==> src/rtl/aha_clk_gate_pkg.sv <==
// Shared definitions for the automatic clock-gating controller:
// the per-channel state encoding and default widths.
package aha_clk_gate_pkg;

  localparam int DEFAULT_NUM_CH = 4;
  localparam int DEFAULT_CNT_W  = 8;

  typedef enum logic [1:0] {
    ST_RUN      = 2'b00,
    ST_IDLE_CNT = 2'b01,
    ST_OFF      = 2'b10,
    ST_WAKE     = 2'b11
  } chan_state_e;

endpackage

==> src/rtl/AhaClockGate.sv <==
// Latch-based integrated clock gate: the enable is captured while CP is low,
// so the gated clock never produces a shortened pulse.
module AhaClockGate (
  input  logic CP,
  input  logic E,
  input  logic TE,
  output logic Q
);

  logic en_latch;

  always_latch begin
    if (!CP) en_latch = E | TE;
  end

  assign Q = CP & en_latch;

endmodule

==> src/rtl/aha_clock_gate_chan.sv <==
// One gated clock channel: idle hold-off FSM, registered enable/ready status
// and the ICG cell that produces the channel clock.
module aha_clock_gate_chan
  import aha_clk_gate_pkg::*;
#(
  parameter int CNT_W = DEFAULT_CNT_W
) (
  input  logic             clk,
  input  logic             rst_n,
  input  logic             te,
  input  logic             keep,
  input  logic [CNT_W-1:0] hold_cycles,
  output logic             clk_en,
  output logic             ready,
  output logic             gclk
);

  chan_state_e      state_q, state_d;
  logic [CNT_W-1:0] cnt_q, cnt_d;
  logic             clk_en_q, clk_en_d;
  logic             ready_q, ready_d;

  always_comb begin
    state_d = state_q;
    cnt_d   = cnt_q;
    case (state_q)
      ST_RUN: begin
        if (!keep) begin
          if (hold_cycles == '0) begin
            state_d = ST_OFF;
          end else begin
            state_d = ST_IDLE_CNT;
            cnt_d   = hold_cycles - CNT_W'(1);
          end
        end
      end
      // A keep request cancels the countdown even on its final cycle.
      ST_IDLE_CNT: begin
        if (keep) begin
          state_d = ST_RUN;
        end else if (cnt_q == '0) begin
          state_d = ST_OFF;
        end else begin
          cnt_d = cnt_q - CNT_W'(1);
        end
      end
      ST_OFF: begin
        if (keep) state_d = ST_WAKE;
      end
      ST_WAKE: begin
        state_d = ST_RUN;
      end
      default: begin
        state_d = ST_RUN;
      end
    endcase
    clk_en_d = (state_d != ST_OFF);
    ready_d  = (state_d == ST_RUN) || (state_d == ST_IDLE_CNT);
  end

  always_ff @(posedge clk or negedge rst_n) begin
    if (!rst_n) begin
      state_q  <= ST_RUN;
      cnt_q    <= '0;
      clk_en_q <= 1'b1;
      ready_q  <= 1'b1;
    end else begin
      state_q  <= state_d;
      cnt_q    <= cnt_d;
      clk_en_q <= clk_en_d;
      ready_q  <= ready_d;
    end
  end

  assign clk_en = clk_en_q;
  assign ready  = ready_q;

  AhaClockGate u_icg (
    .CP (clk),
    .E  (clk_en_q),
    .TE (te),
    .Q  (gclk)
  );

endmodule

==> src/rtl/aha_clock_gate_ctrl.sv <==
// Multi-channel automatic clock-gating controller: derives each channel's keep
// request, instantiates the channels and registers the all-channels-off flag.
module aha_clock_gate_ctrl
  import aha_clk_gate_pkg::*;
#(
  parameter int NUM_CH = DEFAULT_NUM_CH,
  parameter int CNT_W  = DEFAULT_CNT_W
) (
  input  logic              CLK,
  input  logic              RESETn,
  input  logic              TE,
  input  logic              GATE_EN,
  input  logic [CNT_W-1:0]  HOLD_CYCLES,
  input  logic [NUM_CH-1:0] ACTIVE,
  input  logic [NUM_CH-1:0] FORCE_ON,
  output logic [NUM_CH-1:0] GCLK,
  output logic [NUM_CH-1:0] CLK_EN,
  output logic [NUM_CH-1:0] READY,
  output logic              ALL_OFF
);

  logic [NUM_CH-1:0] keep;
  logic              all_off_q, all_off_d;

  assign keep = ACTIVE | FORCE_ON | {NUM_CH{~GATE_EN}};

  for (genvar i = 0; i < NUM_CH; i++) begin : g_chan
    aha_clock_gate_chan #(
      .CNT_W (CNT_W)
    ) u_chan (
      .clk         (CLK),
      .rst_n       (RESETn),
      .te          (TE),
      .keep        (keep[i]),
      .hold_cycles (HOLD_CYCLES),
      .clk_en      (CLK_EN[i]),
      .ready       (READY[i]),
      .gclk        (GCLK[i])
    );
  end

  // A channel's enable is low exactly when it sits in OFF.
  always_comb begin
    all_off_d = ~|CLK_EN;
  end

  always_ff @(posedge CLK or negedge RESETn) begin
    if (!RESETn) all_off_q <= 1'b0;
    else         all_off_q <= all_off_d;
  end

  assign ALL_OFF = all_off_q;

endmodule

==> config.mk <==
export PLATFORM = ihp-sg13g2
export DESIGN_NAME = aha_clock_gate_ctrl
export DESIGN_NICKNAME = d
export VERILOG_FILES = /design/src/rtl/aha_clk_gate_pkg.sv /design/src/rtl/AhaClockGate.sv /design/src/rtl/aha_clock_gate_chan.sv /design/src/rtl/aha_clock_gate_ctrl.sv
export SDC_FILE = /design/constraint.sdc
export NUM_CORES = 1
export LEC_CHECK = 0
export BUFFER_PORTS_ARGS = -buffer_cell sg13g2_buf_1
export CAP_MARGIN = 20
export CORE_ASPECT_RATIO = 1.75
export CORE_MARGIN = 18
export CORE_UTILIZATION = 55
export CTS_CLUSTER_SIZE = 7
export DETAILED_ROUTE_END_ITERATION = 7
export GPL_ROUTABILITY_DRIVEN = 0
export PLACE_DENSITY_LB_ADDON = 0.08
export SKIP_LAST_GASP = 1
export SLEW_MARGIN = 10
export SYNTH_ARGS = -nofsm -noshare
export SYNTH_HDL_FRONTEND = slang
export SYNTH_HIERARCHICAL = 1
export SYNTH_SLANG_ARGS = --single-unit
==> constraint.sdc <==
create_clock -name CLK -period 2.9 [get_ports CLK]
set_clock_uncertainty 0.15 [all_clocks]
set_input_delay 0.58 -clock CLK [delete_from_list [all_inputs] [get_ports CLK]]
set_output_delay 0.58 -clock CLK [all_outputs]
set_load 0.05 [all_outputs]
Word-level counts from Yosys, hierarchy flattened
Index checks and enable logic that the tools add are counted.

storage, ports and cells
  input bits = 20
  bits in latches = 4
  memories = 0
  logic and storage cells = 142
  bits in registers = 49
  output and inout bits = 13
  ROM bits = 0
  memory bits (writable) = 0

cells by class
  multipliers = 0
  reduce and logical (&&, ||, !) cells = 27
  muxes and demuxes = 42
  bitwise logic cells = 11
  shifts and indexed selects = 0
  eq/ne operators = 36
  $add $sub $neg = 5
  order comparisons = 0
  divide/modulo/power cells = 0

operator list
  kind                                                                    number
  8-bit 2-to-1 mux                                                        13
  8-bit case mux with 2 select lines                                      4
  8-bit zero test                                                         5
  2-bit != test (second input constant)                                   20
  8-bit by 1-bit subtractor with 8-bit output (second input constant)     5
  2-bit 2-to-1 mux                                                        17
  2-bit case mux with 4 select lines                                      4
  5-bit AND reduction                                                     4
  2-bit by 1-bit equality test with 1-bit output (second input constant)  8
  2-bit equality test (second input constant)                             8
  2-bit zero test                                                         8
  4-bit bitwise OR                                                        2
  2-bit nonzero test                                                      4
  1-bit bitwise AND                                                       4
  1-bit logical OR                                                        4
  1-bit 2-to-1 mux                                                        4
  1-bit bitwise OR                                                        4
  4-bit OR reduction                                                      1
  1-bit zero test                                                         1
  1-bit NOT                                                               1

Logic depth before layout (Yosys ltp)
Gate-level depths: netlist (run 1).

  depth after elaboration = 6
  mapped depth = 9
  gate-level depth less buffers = 7

By module
The synthesis (run 1) kept the hierarchy.

modules (own cells, without submodules)
  module               area each (um^2)  instances  sequential area each (um^2)  cells each
  aha_clock_gate_chan  1647.4            4          587.9                        114
  AhaClockGate         54.4              4          0.0                          4
  aha_clock_gate_ctrl  128.8             1          49.0                         10

==> impl_metrics.py, run 1 <==
metrics = {
    "run_status": {
        "status": "complete, no violations",
    },
    "final_layout": {
        "layout.area.seq_sq_um": 2520,
        "final_cells": 557,
        "nFillCells": 704,
        "layout-drive-gt1-share_pct": 4.67,
        "utilization_pct": 60.8,
        "synthToLayoutAreaGrowth_pct": 9.21,
        "final_nets": 574,
        "multi_input_area_sq_um": 3940,
        "diodes": 0,
        "final_common_cell": "buf_1",
        "final_cell_mix": "71 x buf_1, 56 x o21ai_1, 49 x dfrbpq_1, 40 x nor2_1, 36 x nand2_1",
    },
    "yosys": {
        "synth.avg_cell_area_sq_um": 14.4,
        "synthCells": 482,
        "syn-num-nets": 502,
        "synth-seq-cells": 53,
        "syn_area_sq_um": 6940,
        "ys_types": 29,
        "synth_ff_type": "dfrbpq_1",
        "yosysWarningCount": 11,
    },
    "place": {
        "place_inst": 539,
        "place_ws_ps": 238,
        "dp_hpwl_um": 10400,
        "port_buffers": 32,
    },
    "min_path": {
        "min_to": "ALL_OFF",
        "hold-path-cell-count": 2,
        "hold_path_class": "reg2reg",
        "min-delay-start": "g_chan[1].u_chan/clk_en",
    },
    "sta": {
        "drv_fanout": 0,
        "relSlewSlack_pct": 86.2,
        "tightest_slew_ps": 346,
        "setup_slack_ps": 34.9,
        "hold_violations": 0,
        "finalSetupViolCount": 0,
        "setup-tns-final_ps": 0,
        "maxSlewViolCount": 0,
    },
    "power": {
        "switching_share_pct": 26.1,
        "ir_worst_vdd_uv": 1760,
        "p_int_w": 0.00166,
        "power_density_nw_per_um2": 296,
        "power_frac_clock_pct": 34.1,
        "power_frac_seq_pct": 52.5,
        "p_sw_w": 0.000586,
        "power_leakage_nw": 335,
        "p_comb_share_pct": 13.5,
    },
    "clock_tree": {
        "cts_tree": "built",
        "clk_latency_ps": 240,
        "clk_pin_slew_ps": 30,
        "cts_setup_buffers": 0,
    },
    "setup_path": {
        "cp-start-kind": "latch",
        "cp-end-kind": "output port",
        "rr_startpoint": "g_chan[3].u_chan/clk_en",
        "cp_cell_sequence": "and2_1 > buf_8",
        "worst-path-max-fanout": 1,
        "path_depth": 2,
        "crit_path_max_incr_delay_ps": 230,
        "reg2reg_depth": 2,
        "worst-setup-path-type": "latch2out",
        "r2r_end": "g_chan[3].u_chan/u_icg/en_latch",
        "slowest_stage": "dllrq_1",
        "cp.arrival_ps": 2140,
        "required_ps": 2170,
        "critical-path-top-delay-family": "latches",
        "reg2reg_slack_ps": 960,
        "critPathLaunch": "g_chan[3].u_chan/u_icg/en_latch",
        "cp_num_buf_inv": 1,
    },
    "drt": {
        "antenna_left": 0,
        "totalWireLength_um": 13600,
        "drc": 0,
        "drtIter0Drc": 218,
        "vias_per_cell": 6.53,
        "vias": 3636,
        "wl_per_cell_um": 24.4,
        "drtPass1Iterations": 4,
    },
    "grt": {
        "grt_pass1_wl_um": 22200,
        "grt_max_degree": 9,
        "grt-ovfl-total": 0,
        "grt.total_usage_pct": 8.86,
        "antenna_found_initial": 0,
        "grt_pass1_vias": 3592,
    },
    "die": {
        "tapCellCount": 0,
        "die_w_um": 121,
        "row_count": 39,
        "core_sq_um": 12500,
        "pin_count": 33,
        "dieArea_sq_um": 22300,
        "die_height_um": 185,
        "start_util_pct": 55.7,
    },
    "flow_run": {
        "drv_cap": 0,
    },
}
==> how the worst max path moves through the flow <==
| stage | endpoint |
|---|---|
| 3_5_place_dp | GCLK[0] |
| 4_1_cts | GCLK[0] |
| 5_1_grt | GCLK[3] |
| 2_1_floorplan | GCLK[0] |
| 6_report | GCLK[3] |
| 3_3_place_gp | GCLK[1] |
==> stage by stage <==
stage / hold WS (ps) / total power (W) / cell area [sq um]
after floorplan: 127 / 0.00150 / 6940
after detailed placement: 145 / 0.00162 / 7190
final: 155 / 0.00225 / 7580
after global routing: 177 / 0.00234 / 7580
after global placement: 139 / 0.00161 / 7190
after CTS: 154 / 0.00220 / 7540
==> cell type report <==
| type | count | share of cell area, % |
|---|---|---|
| clock buffer | 19 | 5.25 |
| clock inverter | 3 | 0.216 |
| inverter | 32 | 2.30 |
| multi-input combinational | 377 | 52.0 |
| sequential | 53 | 33.2 |
| tie | 4 | 0.383 |
| timing repair buffer | 69 | 6.61 |
==> cells by family (layout without fill, tap and decap cells) <==
family | after synthesis | after routing | synth area share (%)
flip-flops | 49 | 49 | 34.6
other | 4 | 4 | 0.419
buffers and inverters | 48 | 123 | 6.49
AND/OR/NAND/NOR | 233 | 233 | 32.5
XOR/XNOR | 4 | 4 | 0.837
AO/OA/AOI/OAI | 108 | 108 | 15.1
multiplexers | 32 | 32 | 8.37
latches | 4 | 4 | 1.67
==> synthesized netlist by cell type (5+ instances only) <==
| cell | count | area share, % |
|---|---|---|
| a22oi_1 | 8 | 1.3 |
| nor2_1 | 40 | 4.2 |
| and4_1 | 8 | 1.7 |
| nor4_2 | 5 | 1.6 |
| mux2_1 | 32 | 8.4 |
| nor4_1 | 12 | 1.9 |
| dfrbpq_1 | 49 | 35 |
| and2_1 | 12 | 1.6 |
| a21oi_1 | 32 | 4.2 |
| or3_1 | 12 | 2.2 |
| inv_1 | 32 | 2.5 |
| buf_8 | 8 | 2.7 |
| nor3_1 | 16 | 2.1 |
| or4_1 | 12 | 2.5 |
| or2_1 | 28 | 3.7 |
| nand2_1 | 36 | 3.8 |
| nand3_1 | 20 | 2.6 |
| a21o_1 | 8 | 1.5 |
| o21ai_1 | 56 | 7.3 |
| nand2b_1 | 20 | 2.6 |
==> state kept, by name (all words and copies together), names as in the netlist <==
name                          cells
g_chan.u_chan/clk_en              4
ALL_OFF                           1
g_chan.u_chan/u_icg/en_latch      4
g_chan.u_chan/ready               4
g_chan.u_chan/cnt_q              32
g_chan.u_chan/state_q             8
==> timing repair <==
item                       in CTS  in global routing
setup endpoints to repair       8                  8
hold buffers                    0                  0
gates resized for setup         4                  6
==> per-layer routing <==
layer	track usage (%)	wire [um]	vias up
Metal1	-	-	1895
Metal2	24.8	7670	1636
Metal3	11.7	5240	105
Metal4	0.353	695	0
Metal5	0	0	-
==> tightest hold or removal path, delay by kind of cell (launching register included) <==
family	cells	cell delay, ps
buffers and inverters	1	60
DFF	1	170
and+or+nand+nor	1	40
==> power by group through the flow <==
stage	sequential, W	clock, W	combinational (W)
2_1_floorplan	0.00115	0.000118	0.000228
5_1_grt	0.00119	0.000813	0.000341
4_1_cts	0.00118	0.000721	0.000300
6_report	0.00118	0.000765	0.000302
3_3_place_gp	0.00118	0.000138	0.000290
3_5_place_dp	0.00119	0.000138	0.000298
Note: power is estimated with default switching activity, not from simulation.
==> run 2: changes to the inputs <==
--- a/config.mk
+++ b/config.mk
@@ -5,8 +5,8 @@
 export SDC_FILE = /design/constraint.sdc
 export NUM_CORES = 1
 export LEC_CHECK = 0
+export ABC_AREA = 1
 export BUFFER_PORTS_ARGS = -buffer_cell sg13g2_buf_1
-export CAP_MARGIN = 20
 export CORE_ASPECT_RATIO = 1.75
 export CORE_MARGIN = 18
 export CORE_UTILIZATION = 55
@@ -14,6 +14,7 @@
 export DETAILED_ROUTE_END_ITERATION = 7
 export GPL_ROUTABILITY_DRIVEN = 0
 export PLACE_DENSITY_LB_ADDON = 0.08
+export SETUP_SLACK_MARGIN = 0.15
 export SKIP_LAST_GASP = 1
 export SLEW_MARGIN = 10
 export SYNTH_ARGS = -nofsm -noshare
==> run 2 against run 1 <==
Effect of this change:
- synthesized cell count is 11% lower
- via count is 24% lower
- die area is 12% lower
- clock power decreased by 18%
- register-to-register slack got worse by 50 ps
- largest cell class unchanged
==> impl_metrics.py, run 2 <==
metrics = {
    "min_path": {
        "min-delay-start": "g_chan[0].u_chan/cnt_q[7]",
        "hold_path_class": "reg2reg",
        "min_to": "g_chan[0].u_chan/cnt_q[7]",
        "hold-path-cell-count": 2,
    },
    "die": {
        "row_count": 35,
        "dieArea_sq_um": 19600,
        "start_util_pct": 57.1,
        "core_sq_um": 10200,
        "tapCellCount": 0,
        "die_w_um": 114,
        "die_height_um": 172,
        "pin_count": 33,
    },
    "drt": {
        "drtPass1Iterations": 4,
        "totalWireLength_um": 10000,
        "vias": 2748,
        "drtIter0Drc": 148,
        "antenna_left": 0,
        "wl_metal3_um": 3870,
        "wl_metal2_um": 5890,
        "vias_per_cell": 5.62,
        "drc": 0,
        "highest_layer": "Metal4",
        "wl_metal4_um": 254,
        "wl_per_cell_um": 20.5,
    },
    "setup_path": {
        "r2r_end": "g_chan[2].u_chan/u_icg/en_latch",
        "cp-start-kind": "latch",
        "reg2reg_slack_ps": 910,
        "rr_startpoint": "g_chan[2].u_chan/clk_en",
        "required_ps": 2170,
        "worst-setup-path-type": "latch2out",
        "cp.arrival_ps": 2130,
        "reg2reg_depth": 3,
        "worst-path-max-fanout": 1,
        "cp-end-kind": "output port",
    },
    "run_status": {
        "status": "complete, no violations",
    },
    "yosys": {
        "yosys-top-cells-count": "72 x nand2_1, 56 x nor2_1, 49 x dfrbpq_1, 41 x inv_1, 36 x a21oi_1",
        "synth_ff_type": "dfrbpq_1",
        "syn_area_sq_um": 5840,
        "yosys.area.top_type_share_pct": 41.1,
        "synth_top_area_cell": "dfrbpq_1",
        "yosysWarningCount": 11,
        "synth_area_leaders": "dfrbpq_1 41%, nand2_1 8.9%, nor2_1 7.0%",
        "synth-seq-cells": 53,
        "syn-num-nets": 448,
        "synthCells": 428,
        "yosysMostFrequentCell": "nand2_1",
        "synth.avg_cell_area_sq_um": 13.7,
        "ys_types": 26,
    },
    "sta": {
        "drv_fanout": 0,
        "rsz0062_at_grt": "yes",
        "finalSetupViolCount": 0,
        "maxSlewViolCount": 0,
        "whs_ps": 163,
        "tightest_slew_ps": 290,
        "hold_violations": 0,
        "relSlewSlack_pct": 88.4,
    },
    "place": {
        "place_inst": 472,
        "port_buffers": 32,
        "dp_hpwl_um": 7730,
    },
    "final_layout": {
        "final_cells": 489,
        "reg.largest.list": "g_chan.u_chan/cnt_q x32, g_chan.u_chan/state_q x8",
        "largest_reg_flops": 32,
        "utilization_pct": 62.7,
        "layout-drive-gt1-share_pct": 15.5,
        "final_common_cell": "nand2_1",
        "diodes": 0,
        "final_cell_mix": "72 x nand2_1, 56 x nor2_1, 49 x dfrbpq_1, 49 x buf_1, 43 x inv_1",
        "top_register": "g_chan.u_chan/cnt_q",
        "synthToLayoutAreaGrowth_pct": 9.75,
        "final_nets": 507,
    },
    "power": {
        "power_w": 0.00217,
        "power_leakage_nw": 264,
        "ir_worst_vdd_uv": 3100,
        "power_density_nw_per_um2": 338,
    },
    "grt": {
        "grt_pass1_wl_um": 16700,
        "grt-ovfl-total": 0,
        "grt_max_degree": 9,
        "grt_pass1_vias": 2748,
        "grt.total_usage_pct": 7.77,
        "antenna_found_initial": 0,
    },
    "clock_tree": {
        "cts_setup_buffers": 0,
        "clk_pin_slew_ps": 50,
        "cts_tree": "built",
        "clk_latency_ps": 320,
    },
    "flow_run": {
        "drv_cap": 0,
    },
}
[run 2: metrics by stage]
stage | setup TNS, ps | cell area, sq um | setup WS, ps
6_report | 0 | 6410 | 37.2
5_1_grt | -36.1 | 6410 | -36.1
4_1_cts | 0 | 6410 | 47.3
3_5_place_dp | 0 | 6130 | 238
3_3_place_gp | 0 | 6130 | 242
2_1_floorplan | 0 | 5840 | 358
[run 2: worst max path at each step]
stage / cells after the start / from / slack, ps / to
floorplan: 2 / g_chan[0].u_chan/u_icg/en_latch / 360 / GCLK[0]
global placement: 3 / g_chan[2].u_chan/u_icg/en_latch / 240 / GCLK[2]
detailed placement: 3 / g_chan[3].u_chan/u_icg/en_latch / 240 / GCLK[3]
CTS: 3 / g_chan[3].u_chan/u_icg/en_latch / 50 / GCLK[3]
global route: 3 / g_chan[3].u_chan/u_icg/en_latch / -40 / GCLK[3]
finish: 3 / g_chan[3].u_chan/u_icg/en_latch / 40 / GCLK[3]
[run 2: worst max-delay path: stages, from the launching register on]
cell     delay [ps]
dllrq_1         250
nand2_2          60
inv_2            40
buf_8            80
[run 2: timing repair]
item | in CTS | in global routing
endpoints found under the setup margin | 8 | 8
gates resized for setup | 12 | 0
hold buffers | 0 | 0
pin swaps | 3 | 1
[run 2: layer usage]
metal   global-route usage, %  vias to the layer above
Metal1                      -                     1506
Metal2                   22.1                     1196
Metal4                      0                        0
Metal3                   10.3                       46
Metal5                      0                        -
[run 2: final cells by class]
class	count	area [sq um]
multi-input cells	303	2790
flip-flops and latches	53	2520
fillers	571	3810
clock buffers	19	305
clock inverters	6	39.9
repair buffers	48	348
inverters	56	383
tie cells	4	29.0
[run 2: cell families (layout without fill, tap and decap cells)]
logic type                after synthesis  in the layout  share of synthesized area [%]
AOI/OAI and AO/OA                      68             68                           11.3
latches                                 4              4                           1.99
DFF                                    49             49                           41.1
xor gates and xnor gates               20             20                           4.97
buffers and inverters                  68            129                           8.66
and+or+nand+nor                       215            215                           31.5
other                                   4              4                          0.497
[run 2: where the power goes]
group	internal (W)	total, W	switching (W)
combinational	0.000120	0.000282	0.000162
clock	0.000308	0.000625	0.000317
sequential	0.00117	0.00126	0.0000850
total	0.00160	0.00217	0.000564
==> run 3: changes to the inputs <==
--- a/config.mk
+++ b/config.mk
@@ -9,7 +9,7 @@
 export BUFFER_PORTS_ARGS = -buffer_cell sg13g2_buf_1
 export CORE_ASPECT_RATIO = 1.75
 export CORE_MARGIN = 18
-export CORE_UTILIZATION = 55
+export CORE_UTILIZATION = 64
 export CTS_CLUSTER_SIZE = 7
 export DETAILED_ROUTE_END_ITERATION = 7
 export GPL_ROUTABILITY_DRIVEN = 0
==> run 3 against run 2 <==
Effect of this change:
- first-iteration DRC count did not move
- setup slack better by 4.1 ps
- worst hold slack worse by 4.1 ps
- via count is 2.1% higher
- cell count increased by 0.41%
- critical path type unchanged
- wire length increased by 2.0%
- non-clock buffer count up 2
- core utilization is 9.2 points higher
- cell area is essentially flat
- largest power group unchanged
- register-to-register slack about the same
==> impl_metrics.py, run 3 (same netlist as run 2, synthesis figures left out) <==
metrics = {
    "run_status": {
        "status": "complete, no violations",
    },
    "setup_path": {
        "cp-start-kind": "latch",
        "cp-end-kind": "output port",
        "reg2reg_slack_ps": 910,
        "critPathLaunch": "g_chan[2].u_chan/u_icg/en_latch",
        "cp.arrival_ps": 2130,
        "critical-path-top-delay-family": "latches",
        "crit_path_max_incr_delay_ps": 250,
        "worst-setup-path-type": "latch2out",
        "slowest_stage": "dllrq_1",
        "reg2reg_depth": 3,
        "required_ps": 2170,
        "cp_cell_sequence": "nand2_2 > inv_2 > buf_8",
        "rr_startpoint": "g_chan[3].u_chan/clk_en",
        "worst-path-max-fanout": 1,
        "path_depth": 3,
        "cp_num_buf_inv": 2,
        "r2r_end": "g_chan[3].u_chan/u_icg/en_latch",
    },
    "sta": {
        "relSlewSlack_pct": 88.9,
        "setup_slack_ps": 41.3,
        "maxSlewViolCount": 0,
        "hold_violations": 0,
        "finalSetupViolCount": 0,
        "rsz0062_at_grt": "yes",
        "drv_fanout": 0,
        "tightest_slew_ps": 278,
        "setup-tns-final_ps": 0,
    },
    "drt": {
        "drc": 0,
        "drtPass1Iterations": 4,
        "vias": 2805,
        "vias_per_cell": 5.71,
        "antenna_left": 0,
        "wl_per_cell_um": 20.8,
        "drtIter0Drc": 148,
        "totalWireLength_um": 10200,
    },
    "final_layout": {
        "layout-drive-gt1-share_pct": 15.3,
        "nFillCells": 429,
        "final_cell_mix": "72 x nand2_1, 56 x nor2_1, 51 x buf_1, 49 x dfrbpq_1, 44 x inv_1",
        "reg.largest.list": "g_chan.u_chan/cnt_q x32, g_chan.u_chan/state_q x8",
        "final_cells": 491,
        "top_register": "g_chan.u_chan/cnt_q",
        "diodes": 0,
        "final_nets": 509,
        "final_common_cell": "nand2_1",
        "largest_reg_flops": 32,
        "synthToLayoutAreaGrowth_pct": 9.84,
    },
    "grt": {
        "grt_max_degree": 9,
        "grt_pass1_wl_um": 16700,
        "grt-ovfl-total": 0,
        "antenna_found_initial": 0,
        "grt_pass1_vias": 2722,
        "grt.total_usage_pct": 8.64,
    },
    "clock_tree": {
        "clk_latency_ps": 310,
        "cts_tree": "built",
        "clk_pin_slew_ps": 50,
    },
    "die": {
        "start_util_pct": 65.5,
        "core_sq_um": 8920,
        "row_count": 33,
        "die_height_um": 162,
        "dieArea_sq_um": 17600,
        "tapCellCount": 0,
        "pin_count": 33,
        "die_w_um": 108,
    },
    "power": {
        "p_int_w": 0.00159,
        "power_frac_clock_pct": 28.6,
        "ir_worst_vdd_uv": 3770,
        "power_frac_seq_pct": 58.3,
        "power_w": 0.00216,
        "power_leakage_nw": 192,
        "p_comb_share_pct": 13.1,
        "p_sw_w": 0.000571,
        "switching_share_pct": 26.4,
        "power_density_nw_per_um2": 337,
    },
    "place": {
        "place_ws_ps": 240,
        "dp_hpwl_um": 7810,
        "place_inst": 474,
        "port_buffers": 32,
    },
    "min_path": {
        "min-delay-start": "g_chan[0].u_chan/cnt_q[3]",
        "hold_path_class": "reg2reg",
        "hold-path-cell-count": 2,
        "min_to": "g_chan[0].u_chan/cnt_q[3]",
    },
    "flow_run": {
        "drv_cap": 0,
    },
}
[run 3: how the worst max path moves through the flow]
stage	endpoint	slack (ps)
2_1_floorplan	GCLK[0]	360
3_3_place_gp	GCLK[0]	240
3_5_place_dp	GCLK[0]	240
4_1_cts	GCLK[2]	40
5_1_grt	GCLK[2]	-20
6_report	GCLK[2]	40
[run 3: per-layer routing]
layer | up-vias | part of all wire [%] | wire, um | GRT usage, %
Metal5 | - | 0 | 0 | 0
Metal4 | 0 | 3.0 | 309 | 0
Metal3 | 65 | 38 | 3930 | 11.1
Metal2 | 1233 | 59 | 5980 | 25.7
Metal1 | 1507 | - | - | -
[run 3: per-stage QoR]
stage	utilization, %	cell area, sq um	hold slack (ps)
after floorplan	-	5840	131
after global placement	68.8	6140	142
after detailed placement	68.8	6140	146
after CTS	71.9	6420	160
after global routing	71.9	6420	178
final	71.9	6420	159
[run 3: power by group through the flow]
stage	clock network, W	registers (W)	logic [W]
2_1_floorplan	0.000130	0.00124	0.000218
3_3_place_gp	0.000148	0.00127	0.000269
3_5_place_dp	0.000148	0.00127	0.000281
4_1_cts	0.000625	0.00126	0.000283
5_1_grt	0.000669	0.00127	0.000320
6_report	0.000618	0.00126	0.000283
[run 3: layout make-up]
| cell class | instances | area [sq um] | share of cell area, % |
|---|---|---|---|
| clock buffer | 18 | 290 | 4.52 |
| clock inverter | 7 | 45.4 | 0.707 |
| inverter | 56 | 383 | 5.97 |
| multi-input combinational | 303 | 2790 | 43.5 |
| sequential | 53 | 2520 | 39.2 |
| tie | 4 | 29.0 | 0.452 |
| timing repair buffer | 50 | 363 | 5.65 |
[run 3: worst min-delay path: cells and delay by family, from the launching register on]
kind | cells | cell delay, ps
DFF | 1 | 180
AOI/OAI and AO/OA | 1 | 40
and+or+nand+nor | 1 | 60
[run 3: what timing repair did]
item                       CTS  global route
pin swaps                    3             1
setup endpoints to repair    8             8
setup buffers                0             0
hold buffers                 0             0
gates resized for setup     12             0
